### config.mk
export PLATFORM = ihp-sg13g2
export DESIGN_NAME = drum_spi_master
export DESIGN_NICKNAME = d
export VERILOG_FILES = /design/src/rtl/drum_spi_pkg.sv /design/src/rtl/sync_2ff.sv /design/src/rtl/drum_spi_master.sv
export SDC_FILE = /design/constraint.sdc
export NUM_CORES = 1
export LEC_CHECK = 0
export BUFFER_PORTS_ARGS = -buffer_cell sg13g2_buf_2
export CORE_MARGIN = 22
export CORE_UTILIZATION = 63
export CTS_BUF_LIST = sg13g2_buf_16
export CTS_CLUSTER_SIZE = 4
export DETAILED_ROUTE_END_ITERATION = 12
export PLACE_DENSITY = 0.82
export RECOVER_POWER = 25
export SLEW_MARGIN = 0
export SYNTH_ARGS = -nofsm -noshare
export SYNTH_HDL_FRONTEND = slang
export SYNTH_SLANG_ARGS = --single-unit
### constraint.sdc
create_clock -name clk -period 1.45 [get_ports clk]
set_input_delay 0.29 -clock clk [delete_from_list [all_inputs] [get_ports clk]]
set_output_delay 0.29 -clock clk [all_outputs]
set_load 0.02 [all_outputs]
### src/rtl/drum_spi_pkg.sv
// rtl/drum_spi_pkg.sv - shared types and constants for the drum-command SPI link
package drum_spi_pkg;
    localparam int FRAME_W     = 8;
    localparam int DRUM_CODE_W = 4;
    localparam int NUM_DRUMS   = 8;

    typedef enum logic [2:0] {IDLE, SETUP, SHIFT, ACK, GAP} spi_mst_state_t;
endpackage

### src/rtl/sync_2ff.sv
// rtl/sync_2ff.sv - multi-stage flip-flop synchroniser for a single asynchronous bit
module sync_2ff #(
    parameter int STAGES = 2
) (
    input  logic clk,
    input  logic reset,
    input  logic d_i,
    output logic q_o
);
    logic [STAGES-1:0] sync_q;

    always_ff @(posedge clk) begin
        if (reset) sync_q <= '0;
        else       sync_q <= {sync_q[STAGES-2:0], d_i};
    end

    assign q_o = sync_q[STAGES-1];
endmodule

### src/rtl/drum_spi_master.sv
// rtl/drum_spi_master.sv - SPI mode-0 master: polls done, reads one 8-bit frame, acks with load
module drum_spi_master import drum_spi_pkg::*; #(
    parameter int CLK_DIV     = 4,
    parameter int SYNC_STAGES = 2,
    parameter int ACK_TIMEOUT = 64
) (
    input  logic                   clk,
    input  logic                   reset,
    input  logic                   enable,
    input  logic                   done,
    input  logic                   sdi,
    output logic                   sck,
    output logic                   sdo,
    output logic                   load,
    output logic                   busy,
    output logic                   rx_valid,
    output logic [DRUM_CODE_W-1:0] rx_code,
    output logic                   rx_error,
    output logic                   ack_tmo
);
    localparam int DIV_W = $clog2(CLK_DIV);
    localparam int TMO_W = $clog2(ACK_TIMEOUT + 1);
    localparam logic [DIV_W-1:0] DIV_LAST = DIV_W'(CLK_DIV - 1);
    localparam logic [TMO_W-1:0] TMO_LAST = TMO_W'(ACK_TIMEOUT - 1);

    spi_mst_state_t         state_q, state_d;
    logic [DIV_W-1:0]       div_q, div_d;
    logic [2:0]             bit_q, bit_d;
    logic                   bits_done_q, bits_done_d;
    logic                   tail_q, tail_d;
    logic [FRAME_W-1:0]     shreg_q, shreg_d;
    logic [TMO_W-1:0]       tmr_q, tmr_d;
    logic                   sck_q, sck_d;
    logic                   load_q, load_d;
    logic                   rx_valid_q, rx_valid_d;
    logic [DRUM_CODE_W-1:0] rx_code_q, rx_code_d;
    logic                   rx_error_q, rx_error_d;
    logic                   ack_tmo_q, ack_tmo_d;
    logic                   done_s;
    logic                   div_last;

    sync_2ff #(.STAGES(SYNC_STAGES)) u_done_sync (
        .clk   (clk),
        .reset (reset),
        .d_i   (done),
        .q_o   (done_s)
    );

    assign div_last = (div_q == DIV_LAST);

    always_comb begin
        state_d     = state_q;
        div_d       = div_last ? '0 : div_q + DIV_W'(1);
        bit_d       = bit_q;
        bits_done_d = bits_done_q;
        tail_d      = tail_q;
        shreg_d     = shreg_q;
        tmr_d       = tmr_q;
        sck_d       = sck_q;
        load_d      = load_q;
        rx_valid_d  = 1'b0;
        rx_code_d   = rx_code_q;
        rx_error_d  = rx_error_q;
        ack_tmo_d   = 1'b0;
        case (state_q)
            IDLE: begin
                div_d       = '0;
                sck_d       = 1'b0;
                load_d      = 1'b0;
                bit_d       = '0;
                bits_done_d = 1'b0;
                tail_d      = 1'b0;
                if (enable && done_s) state_d = SETUP;
            end
            SETUP: begin
                if (div_last) begin
                    state_d = SHIFT;
                    sck_d   = 1'b1;
                    shreg_d = {shreg_q[FRAME_W-2:0], sdi};
                end
            end
            SHIFT: begin
                // Low phase after the 8th bit lasts two half-periods (tail) before ACK.
                if (div_last) begin
                    if (sck_q) begin
                        sck_d = 1'b0;
                        bit_d = bit_q + 3'd1;
                        if (bit_q == 3'd7) bits_done_d = 1'b1;
                    end else if (!bits_done_q) begin
                        sck_d   = 1'b1;
                        shreg_d = {shreg_q[FRAME_W-2:0], sdi};
                    end else if (!tail_q) begin
                        tail_d = 1'b1;
                    end else begin
                        state_d = ACK;
                        load_d  = 1'b1;
                        tmr_d   = '0;
                    end
                end
            end
            ACK: begin
                div_d = '0;
                if (!done_s) begin
                    load_d     = 1'b0;
                    rx_valid_d = 1'b1;
                    rx_code_d  = shreg_q[DRUM_CODE_W-1:0];
                    rx_error_d = |shreg_q[FRAME_W-1:DRUM_CODE_W];
                    state_d    = GAP;
                end else if (tmr_q >= TMO_LAST) begin
                    load_d    = 1'b0;
                    ack_tmo_d = 1'b1;
                    state_d   = GAP;
                end else begin
                    tmr_d = tmr_q + TMO_W'(1);
                end
            end
            GAP: begin
                if (div_last) state_d = IDLE;
            end
            default: state_d = IDLE;
        endcase
    end

    always_ff @(posedge clk) begin
        if (reset) begin
            state_q     <= IDLE;
            div_q       <= '0;
            bit_q       <= '0;
            bits_done_q <= 1'b0;
            tail_q      <= 1'b0;
            shreg_q     <= '0;
            tmr_q       <= '0;
            sck_q       <= 1'b0;
            load_q      <= 1'b0;
            rx_valid_q  <= 1'b0;
            rx_code_q   <= '0;
            rx_error_q  <= 1'b0;
            ack_tmo_q   <= 1'b0;
        end else begin
            state_q     <= state_d;
            div_q       <= div_d;
            bit_q       <= bit_d;
            bits_done_q <= bits_done_d;
            tail_q      <= tail_d;
            shreg_q     <= shreg_d;
            tmr_q       <= tmr_d;
            sck_q       <= sck_d;
            load_q      <= load_d;
            rx_valid_q  <= rx_valid_d;
            rx_code_q   <= rx_code_d;
            rx_error_q  <= rx_error_d;
            ack_tmo_q   <= ack_tmo_d;
        end
    end

    assign sck      = sck_q;
    assign sdo      = 1'b0;
    assign load     = load_q;
    assign busy     = (state_q != IDLE);
    assign rx_valid = rx_valid_q;
    assign rx_code  = rx_code_q;
    assign rx_error = rx_error_q;
    assign ack_tmo  = ack_tmo_q;
endmodule

### After elaboration in Yosys (flattened, before gate mapping)

Cells that the tools add are included.

| storage, ports and cells | value |
|---|---|
| output and inout port bits | 11 |
| bits in latches | 0 |
| ROM bits | 0 |
| memories kept | 0 |
| RAM bits | 0 |
| bits of input ports | 5 |
| logic and storage cells | 107 |
| bits in registers | 36 |

| cells by class | value |
|---|---|
| reduce and logical (&&, ||, !) cells | 21 |
| shift-type cells | 0 |
| div/mod/pow operators | 0 |
| order comparisons | 1 |
| multiplexer cells | 47 |
| add/sub/neg operators | 3 |
| multiply operators | 0 |
| bitwise operators | 2 |
| equal/unequal tests | 19 |

Operators by type and width:

| cell | count |
|---|---|
| 7-bit two-way mux | 6 |
| 3-bit two-way mux | 11 |
| 8-bit two-way mux | 4 |
| 2-bit inequality test, second input constant | 11 |
| 1-bit two-way mux | 18 |
| 8-bit one-hot mux with 2 select lines | 1 |
| 3-bit one-hot mux with 5 select lines | 1 |
| 7-bit one-hot mux with 2 select lines | 1 |
| 3-bit nonzero test | 3 |
| 4-bit AND reduction | 2 |
| 8-bit AND reduction | 1 |
| 4-bit OR reduction | 2 |
| 7-bit by 1-bit adder with 7-bit output, second input constant | 1 |
| 7-bit by 6-bit >= comparator with 1-bit output, second input constant | 1 |
| 7-bit AND reduction | 1 |
| 3-bit by 2-bit equality test with 1-bit output, second input constant | 2 |
| 3-bit equality test, second input constant | 2 |
| 1-bit one-hot mux with 3 select lines | 2 |
| 3-bit one-hot mux with 2 select lines | 1 |
| 3-bit AND reduction | 2 |
| 6-bit AND reduction | 1 |
| 2-bit nonzero test | 3 |
| 5-bit AND reduction | 1 |
| 1-bit one-hot mux with 2 select lines | 2 |
| 12 further kinds | 13 |

### Logic depth before layout (Yosys ltp)

Gate-level depths: netlist of the first run.

| depth | value |
|---|---|
| depth in word-level cells | 5 |
| gate-level depth with buffers | 6 |
| depth with buffers taken out | 4 |

### Cells and area by module

Synthesis of the first run repeated with hierarchy kept, for this count alone.

| unflattened totals | value |
|---|---|
| cell total of the unflattened synthesis | 209 |
| area, all modules | 3,438.1 sq um |

By module, submodules not included:

| module | cells each | area an instance (sq um) | sequential area each (sq um) | instances |
|---|---|---|---|---|
| drum_spi_master | 204 | 3,314.8 | 1,665.6 | 1 |
| sync_2ff | 5 | 123.4 | 98.0 | 1 |

### Least setup slack after synthesis of the first run

Ideal clock, no wire load.

| timing path | value |
|---|---|
| path kind | register -> register |
| from | reg state_q[1] |
| to | reg tmr_q[0] |
| library setup time | 0.139 ns |
| required time | 1.311 ns |
| arrival time | 0.840 ns |
| cell stages (with the launch flop) | 6 |
| slack | 0.471 ns |
| path buffers | 1 |
| period minus slack after synthesis | 0.979 ns |
| cell sequence | dfrbpq_1 > buf_8 > nor2b_2 > nand4_1 > a21o_1 > a221oi_1 |

| on the way | value |
|---|---|
| cells in the longest elaborated chain, start to end | 3 |
| elaborated cells between the ends (all ways) | 11 |
| classes of those cells | eq/ne: 8; mux: 1; reduce/logical: 2 |

Ends and longest elaborated chain:

| item | RTL line | source |
|---|---|---|
| start, declared | drum_spi_master.sv:26 | `spi_mst_state_t state_q, state_d;` |
| start signal, assigned | drum_spi_master.sv:140 | `state_q <= state_d;` |
| 3-bit by 2-bit equality test with 1-bit output | drum_spi_master.sv:65 | `case (state_q)` |
| 2-bit by 1-bit inequality test with 1-bit output (no line), or another cell as far along | - |  |
| 7-bit AND reduction (no line) | - |  |
| end signal, assigned | drum_spi_master.sv:146 | `tmr_q <= tmr_d;` |
| end, declared | drum_spi_master.sv:32 | `logic [TMO_W-1:0] tmr_q, tmr_d;` |

Parallel ways exist; a longest one is shown, timed or not.
A chain may end at the register's enable or synchronous reset.

### Worst setup path in the final report of the first run

| timing path | value |
|---|---|
| from | reg state_q[0] |
| to | out busy |

| on the way | value |
|---|---|
| cells in the longest elaborated chain, start to end | 1 |

Ends and longest elaborated chain:

| item | RTL line | source |
|---|---|---|
| 3-bit nonzero test | drum_spi_master.sv:159 | `assign busy = (state_q != IDLE);` |
| end, declared | drum_spi_master.sv:15 | `output logic busy,` |

No other way between the ends.

==> out/metrics.cfg, run 1 <==
[run_status]
status = finished, final reports clean

[clock_tree]
ctsResizeCount = 0
cts_setup_buffers = 0
hold_buffers = 0
clkSinkCount = 36
clk_path_buf_depth = 2
insertion_delay_ps = 160
ctsRootBufferMaster = buf_16
cts_buffers = 9
cts.clk_slew.worst_paths_ps = 20
htree_levels = 3
cts_tree = done

[floorplan]
die-area_sq_mm = 0.0140
die_height_um = 118
core-area_sq_mm = 0.00531
fp.dieW_um = 118
taps = 0
initial_core_util_pct = 65.3
row_count = 19
io_pins = 16

[placement]
portBuffers = 14
dp_hpwl_um = 4200
dpl.cell_count = 262
gp_congestion = 0.492
place_area_sq_mm = 0.00386
dp_slack_ps = 319

[final_layout]
diodes = 0
syn2layout_area_growth_pct = 23.0
final_nets = 278
final_area_sq_mm = 0.00427
drive_gt1_share_pct = 5.82
fin_cells = 275

[drt]
viasPerCell = 5.90
drc_errors = 0
wl_um = 5680
first_iter_violations = 109
firstDrtPassIters = 4
vias = 1623
drt.antenna.violating_nets = 0
routedWlPerCell_um = 20.6

[timing]
finalSetupTns_ps = 0
fin_crit_ps = 1240
finClkSkew_ps = 4.29
drv_fanout = 0
fin_ws_ps = 208
tightest_slew_ps = 333
slew_violations = 0
min_period_over_period_pct = 85.7
rsz0062_at_grt = false
slew_headroom_pct = 86.7
max_freq_mhz = 805
hold_viol = 0
finalSetupViolations = 0

[setup_path]
worst_setup_path_start_kind = register
critPathArrivalTime_ps = 950
critical_path_class = register to output pin
crit_path_max_fanout = 8
cp_slowest_cell = dfrbpq_1
cp_cell_sequence = buf_1 -> nor2_1 -> nand2_1 -> buf_2
worstPathRequired_ps = 1160
critPathMaxStageDelay_ps = 230
worstSetupEndpointType = output pin

[synth]
synth_largest_area_cell = dfrbpq_1
yosysTopAreaCellShare_pct = 50.8
synth_cell_types = 29
syn-cell-area_sq_mm = 0.00347
avgSynthCellArea_sq_um = 16.5
netlist_top_cells_area = dfrbpq_1, mux2_1, a21oi_1
ys_seq_elements = 36
yosysWarnings = 1
syn_inst = 210
seq_area_frac_synth_pct = 50.8

[power]
total_power_w = 0.00268
p_clk_share_pct = 46.6
power.density_mw_per_mm2 = 627
netSwitchingFraction_pct = 14.6
power_frac_comb_pct = 2.5
peakVddDrop_uv = 6850
p_leak_nw = 93.7
p_switching_w = 0.000390
pwr-share-seq_pct = 50.9
power.internal_w = 0.00229

[grt]
grt_usage_pct = 6.06
grt_max_degree = 9
grt_pass1_vias = 1516
grt_pass1_wl_um = 9110
grt_overflow = 0
antenna_found_initial = 0

[worst_hold_path]
hp-class = register to register

[flow_run]
maxCapViolations = 0

worst paths after layout:
path,slack [ps],cells after the start,to,startpoint
worst max-delay path,210,4,busy,state_q[0]$_SDFFE_PP0P_
worst min-delay path,260,1,u_done_sync.sync_q[1]$_SDFF_PP0_,u_done_sync.sync_q[0]$_SDFF_PP0_
worst max register to register,300,4,load$_SDFFE_PP0P_,state_q[2]$_SDFFE_PP0P_
worst min register to register,260,1,u_done_sync.sync_q[1]$_SDFF_PP0_,u_done_sync.sync_q[0]$_SDFF_PP0_
power by group through the flow:
stage | clock, W | combinational, W | sequential, W
floorplan | 0 | 0.0000480 | 0.00137
global placement | 0 | 0.0000632 | 0.00137
detailed placement | 0 | 0.0000636 | 0.00137
CTS | 0.00126 | 0.0000645 | 0.00136
global route | 0.00130 | 0.0000735 | 0.00136
finish | 0.00125 | 0.0000662 | 0.00136
registers in the layout (all words and copies together) (netlist names), 2 cells and up:
name / cells
bit_q: 3
state_q: 3
shreg_q: 8
rx_code: 4
u_done_sync.sync_q: 2
tmr_q: 7
div_q: 2
metrics by stage:
step | hold slack [ps] | utilization, %
after floorplan | 246 | -
after global placement | 253 | 72.6
after detailed placement | 262 | 72.6
after CTS | 268 | 80.7
after global routing | 270 | 80.4
final | 261 | 80.4
cell usage after synthesis:
cell,instances
inv_1,12
xnor2_1,2
nor3_1,9
nor2_1,10
a221oi_1,4
a21o_1,3
and2_1,4
a22oi_1,1
nor4_1,4
nand3_1,9
buf_8,1
nand4_1,6
or3_1,3
nor2b_2,1
a21oi_1,22
nand2_1,17
a21oi_2,1
dfrbpq_1,36
mux2_1,12
nand2b_1,3
and4_1,2
tielo,1
o21ai_1,12
or2_1,5
nand3b_1,5
nor2_2,1
buf_1,8
nor2b_1,15
tiehi,1
metal layers:
| layer | vias up | GRT usage [%] | wire length (um) |
|---|---|---|---|
| Metal1 | 853 | - | - |
| Metal2 | 725 | 16.9 | 3080 |
| Metal3 | 45 | 8.44 | 2410 |
| Metal4 | 0 | 0 | 190 |
| Metal5 | - | 0 | 0 |
cell usage in the layout, fill, tap and decap left out, drive strengths merged:
master  netlist  layout
o21ai        12      12
tielo         1       1
nor3          9       9
tiehi         1      36
xnor2         2       2
nand4         6       6
nor4          4       4
nor2         11      11
dfrbpq       36      36
nand2b        3       3
a21oi        23      23
nand2        17      17
a221oi        4       4
nand3         9       9
nor2b        16      16
inv          12      16
buf           9      35
and2          4       4
or3           3       3
and4          2       2
mux2         12      12
a21o          3       3
or2           5       5
nand3b        5       5
a22oi         1       1
worst max-delay path: cells and delay by family (launching register included):
family | cells | cell delay, ps
buf+inv | 2 | 270
flops | 1 | 230
simple gates | 2 | 300
area by class of cell:
| cell class | count | area (sq um) |
|---|---|---|
| Fill cell | 209 | 1040 |
| Timing Repair Buffer | 26 | 196 |
| Tie cell | 37 | 269 |
| Multi-Input combinational cell | 151 | 1540 |
| Inverter | 12 | 65.3 |
| Sequential cell | 36 | 1760 |
| Clock inverter | 4 | 21.8 |
| Clock buffer | 9 | 408 |
logic make-up after synthesis:
family,share of synthesized area [%]
and+or+nand+nor,25.0
AOI/OAI and AO/OA,12.4
DFF,50.8
buffers and inverters,4.24
muxes,6.28
xor gates and xnor gates,0.837
other,0.418
(Power assumes the default switching activity.)
==> inputs of run 2 (changes only) <==
Settings changed: REMOVE_ABC_BUFFERS set to 1.
==> run 2 against run 1 <==
Wire length increased by 1.2%. Cell count increased by 1.1%. Sequential power about the same. Design area increased by 0.60%. Utilization increased by 0.48 points. Power decreased by 0.13%. Clock-buffer cell count unchanged. Critical path type unchanged. Global-route usage increased by 0.11 points.
==> out/metrics.cfg, run 2 (synthesis results as in run 1) <==
[setup_path]
critPathArrivalTime_ps = 950  ; about the same
critical_path_class = register to output pin  ; unchanged
r2r_start = state_q[0]$_SDFFE_PP0P_  ; was state_q[2]$_SDFFE_PP0P_
rr_worst_depth = 4  ; unchanged
r2r-end = tmr_q[0]$_SDFFE_PP0P_  ; was load$_SDFFE_PP0P_
crit_path_max_fanout = 8  ; unchanged
worstSetupEndpointType = output pin  ; unchanged
r2r_slack_ps = 330  ; was 300 ps
cp_cell_sequence = buf_1 -> nor2_1 -> nand2_1 -> buf_2  ; unchanged
cp_slowest_cell = dfrbpq_1  ; unchanged
worstPathRequired_ps = 1160  ; about the same
worst_setup_path_start_kind = register  ; unchanged
critPathMaxStageDelay_ps = 220  ; was 230 ps

[final_layout]
regMostFlops = shreg_q  ; unchanged
syn2layout_area_growth_pct = 23.7  ; was 23.0%
diodes = 0  ; unchanged
drive_gt1_share_pct = 6.47  ; was 5.82%
largest_reg_flops = 8  ; unchanged
final_nets = 281  ; was 278
finish.utilization_pct = 80.9  ; was 80.4%
final_cell_mix = dfrbpq_1, tiehi, buf_1  ; was dfrbpq_1, tiehi, a21oi_1, buf_1, nand2_1

[grt]
grtUsagemetal2_pct = 16.2  ; was 16.9%
grt_max_degree = 9  ; unchanged
grt_overflow = 0  ; unchanged
grt_pass1_vias = 1672  ; was 1,516
metal3_usage_pct = 8.95  ; was 8.44%
grt_usage_pct = 6.17  ; was 6.06%
busiest_layer = Metal2  ; unchanged
use_metal4_pct = 0.583  ; was 0%
grt_pass1_wl_um = 9680  ; was 9110 um
antenna_found_initial = 0  ; unchanged

[clock_tree]
clk_path_buf_depth = 2  ; unchanged
hold_buffers = 0  ; unchanged
htree_levels = 3  ; unchanged
ctsRootBufferMaster = buf_16  ; unchanged
cts_setup_buffers = 0  ; unchanged
cts_buffers = 9  ; unchanged
cts_tree = done  ; unchanged
ctsResizeCount = 0  ; unchanged
clkSinkCount = 36  ; unchanged
cts.clk_slew.worst_paths_ps = 20  ; about the same
insertion_delay_ps = 160  ; about the same

[timing]
slew_violations = 0  ; unchanged
finClkSkew_ps = 1.41  ; was 4.29 ps
tightest_slew_ps = 318  ; was 333 ps
min_period_over_period_pct = 85.3  ; was 85.7%
slew_headroom_pct = 87.3  ; was 86.7%
hold_viol = 0  ; unchanged
max_freq_mhz = 809  ; was 805 MHz
worst_hold_slack_ps = 262  ; was 261 ps
finalSetupTns_ps = 0  ; unchanged
rsz0062_at_grt = false  ; unchanged
fin_crit_ps = 1240  ; about the same
fin_ws_ps = 213  ; was 208 ps
finalSetupViolations = 0  ; unchanged
drv_fanout = 0  ; unchanged

[floorplan]
row_count = 19  ; unchanged
initial_core_util_pct = 65.3  ; unchanged
io_pins = 16  ; unchanged
core-area_sq_mm = 0.00531  ; unchanged
fp.dieW_um = 118  ; unchanged
taps = 0  ; unchanged
die_height_um = 118  ; unchanged
die-area_sq_mm = 0.0140  ; unchanged

[power]
power.density_mw_per_mm2 = 622  ; was 627 mW/mm^2
p_leak_nw = 92.2  ; was 93.7 nW
total_power_w = 0.00267  ; was 0.00268 W
peakVddDrop_uv = 6730  ; was 6850 uV

[drt]
first_iter_violations = 92  ; was 109
routedWlPerCell_um = 20.7  ; was 20.6 um
viasPerCell = 5.87  ; was 5.90
drc_errors = 0  ; unchanged
vias = 1633  ; was 1,623
firstDrtPassIters = 4  ; unchanged
drt.antenna.violating_nets = 0  ; unchanged
wl_um = 5750  ; was 5680 um

[placement]
portBuffers = 14  ; unchanged
gp_congestion = 0.494  ; was 0.492
dp_slack_ps = 360  ; was 319 ps
dp_hpwl_um = 4060  ; was 4200 um

[worst_hold_path]
hold_path_end = u_done_sync.sync_q[1]$_SDFF_PP0_  ; unchanged
hp-class = register to register  ; unchanged
holdPathStages = 1  ; unchanged
holdCritStartpoint = u_done_sync.sync_q[0]$_SDFF_PP0_  ; unchanged

[flow_run]
maxCapViolations = 0  ; unchanged

[run_status]
status = finished, final reports clean  ; unchanged

==> run 2: per-layer routing <==
metal	wire, um	share of wire [%]	up-vias
Metal3	2330	40	46
Metal1	-	-	859
Metal2	3110	54	726
Metal5	7	0.12	-
Metal4	305	5.3	2
==> run 2: worst max path at each step <==
stage | start | to | slack, ps | depth (start not counted)
2_1_floorplan | state_q[1]$_SDFFE_PP0P_ | load$_SDFFE_PP0P_ | 200 | 4
5_1_grt | state_q[0]$_SDFFE_PP0P_ | busy | 150 | 4
6_report | state_q[0]$_SDFFE_PP0P_ | busy | 210 | 4
4_1_cts | state_q[0]$_SDFFE_PP0P_ | busy | 210 | 4
3_5_place_dp | state_q[2]$_SDFFE_PP0P_ | load$_SDFFE_PP0P_ | 360 | 4
3_3_place_gp | state_q[1]$_SDFFE_PP0P_ | bit_q[2]$_SDFFE_PP0P_ | 370 | 5
==> run 2: final cells by class <==
type	instances	area (sq um)
repair buffers	29	221
clock inverters	4	21.8
tie cells	37	269
fillers	200	1020
clock buffers	9	408
multi-input cells	151	1540
flip-flops and latches	36	1760
inverters	12	65.3
==> run 2: worst max-delay path: cells and delay by family, from the launching register on <==
family,cells,cell delay (ps)
and+or+nand+nor,2,290
DFF,1,220
buffers and inverters,2,280
==> run 2: where the power goes <==
group / switching, W / internal [W]
clock network: 0.000334 / 0.000908
registers: 0.00000582 / 0.00136
logic: 0.0000452 / 0.0000224
==> run 2: through the flow <==
step | instances | area (sq um)
2_1_floorplan | 236 | 3640
3_3_place_gp | 265 | 3880
3_5_place_dp | 265 | 3880
4_1_cts | 278 | 4310
5_1_grt | 278 | 4290
6_report | 278 | 4290
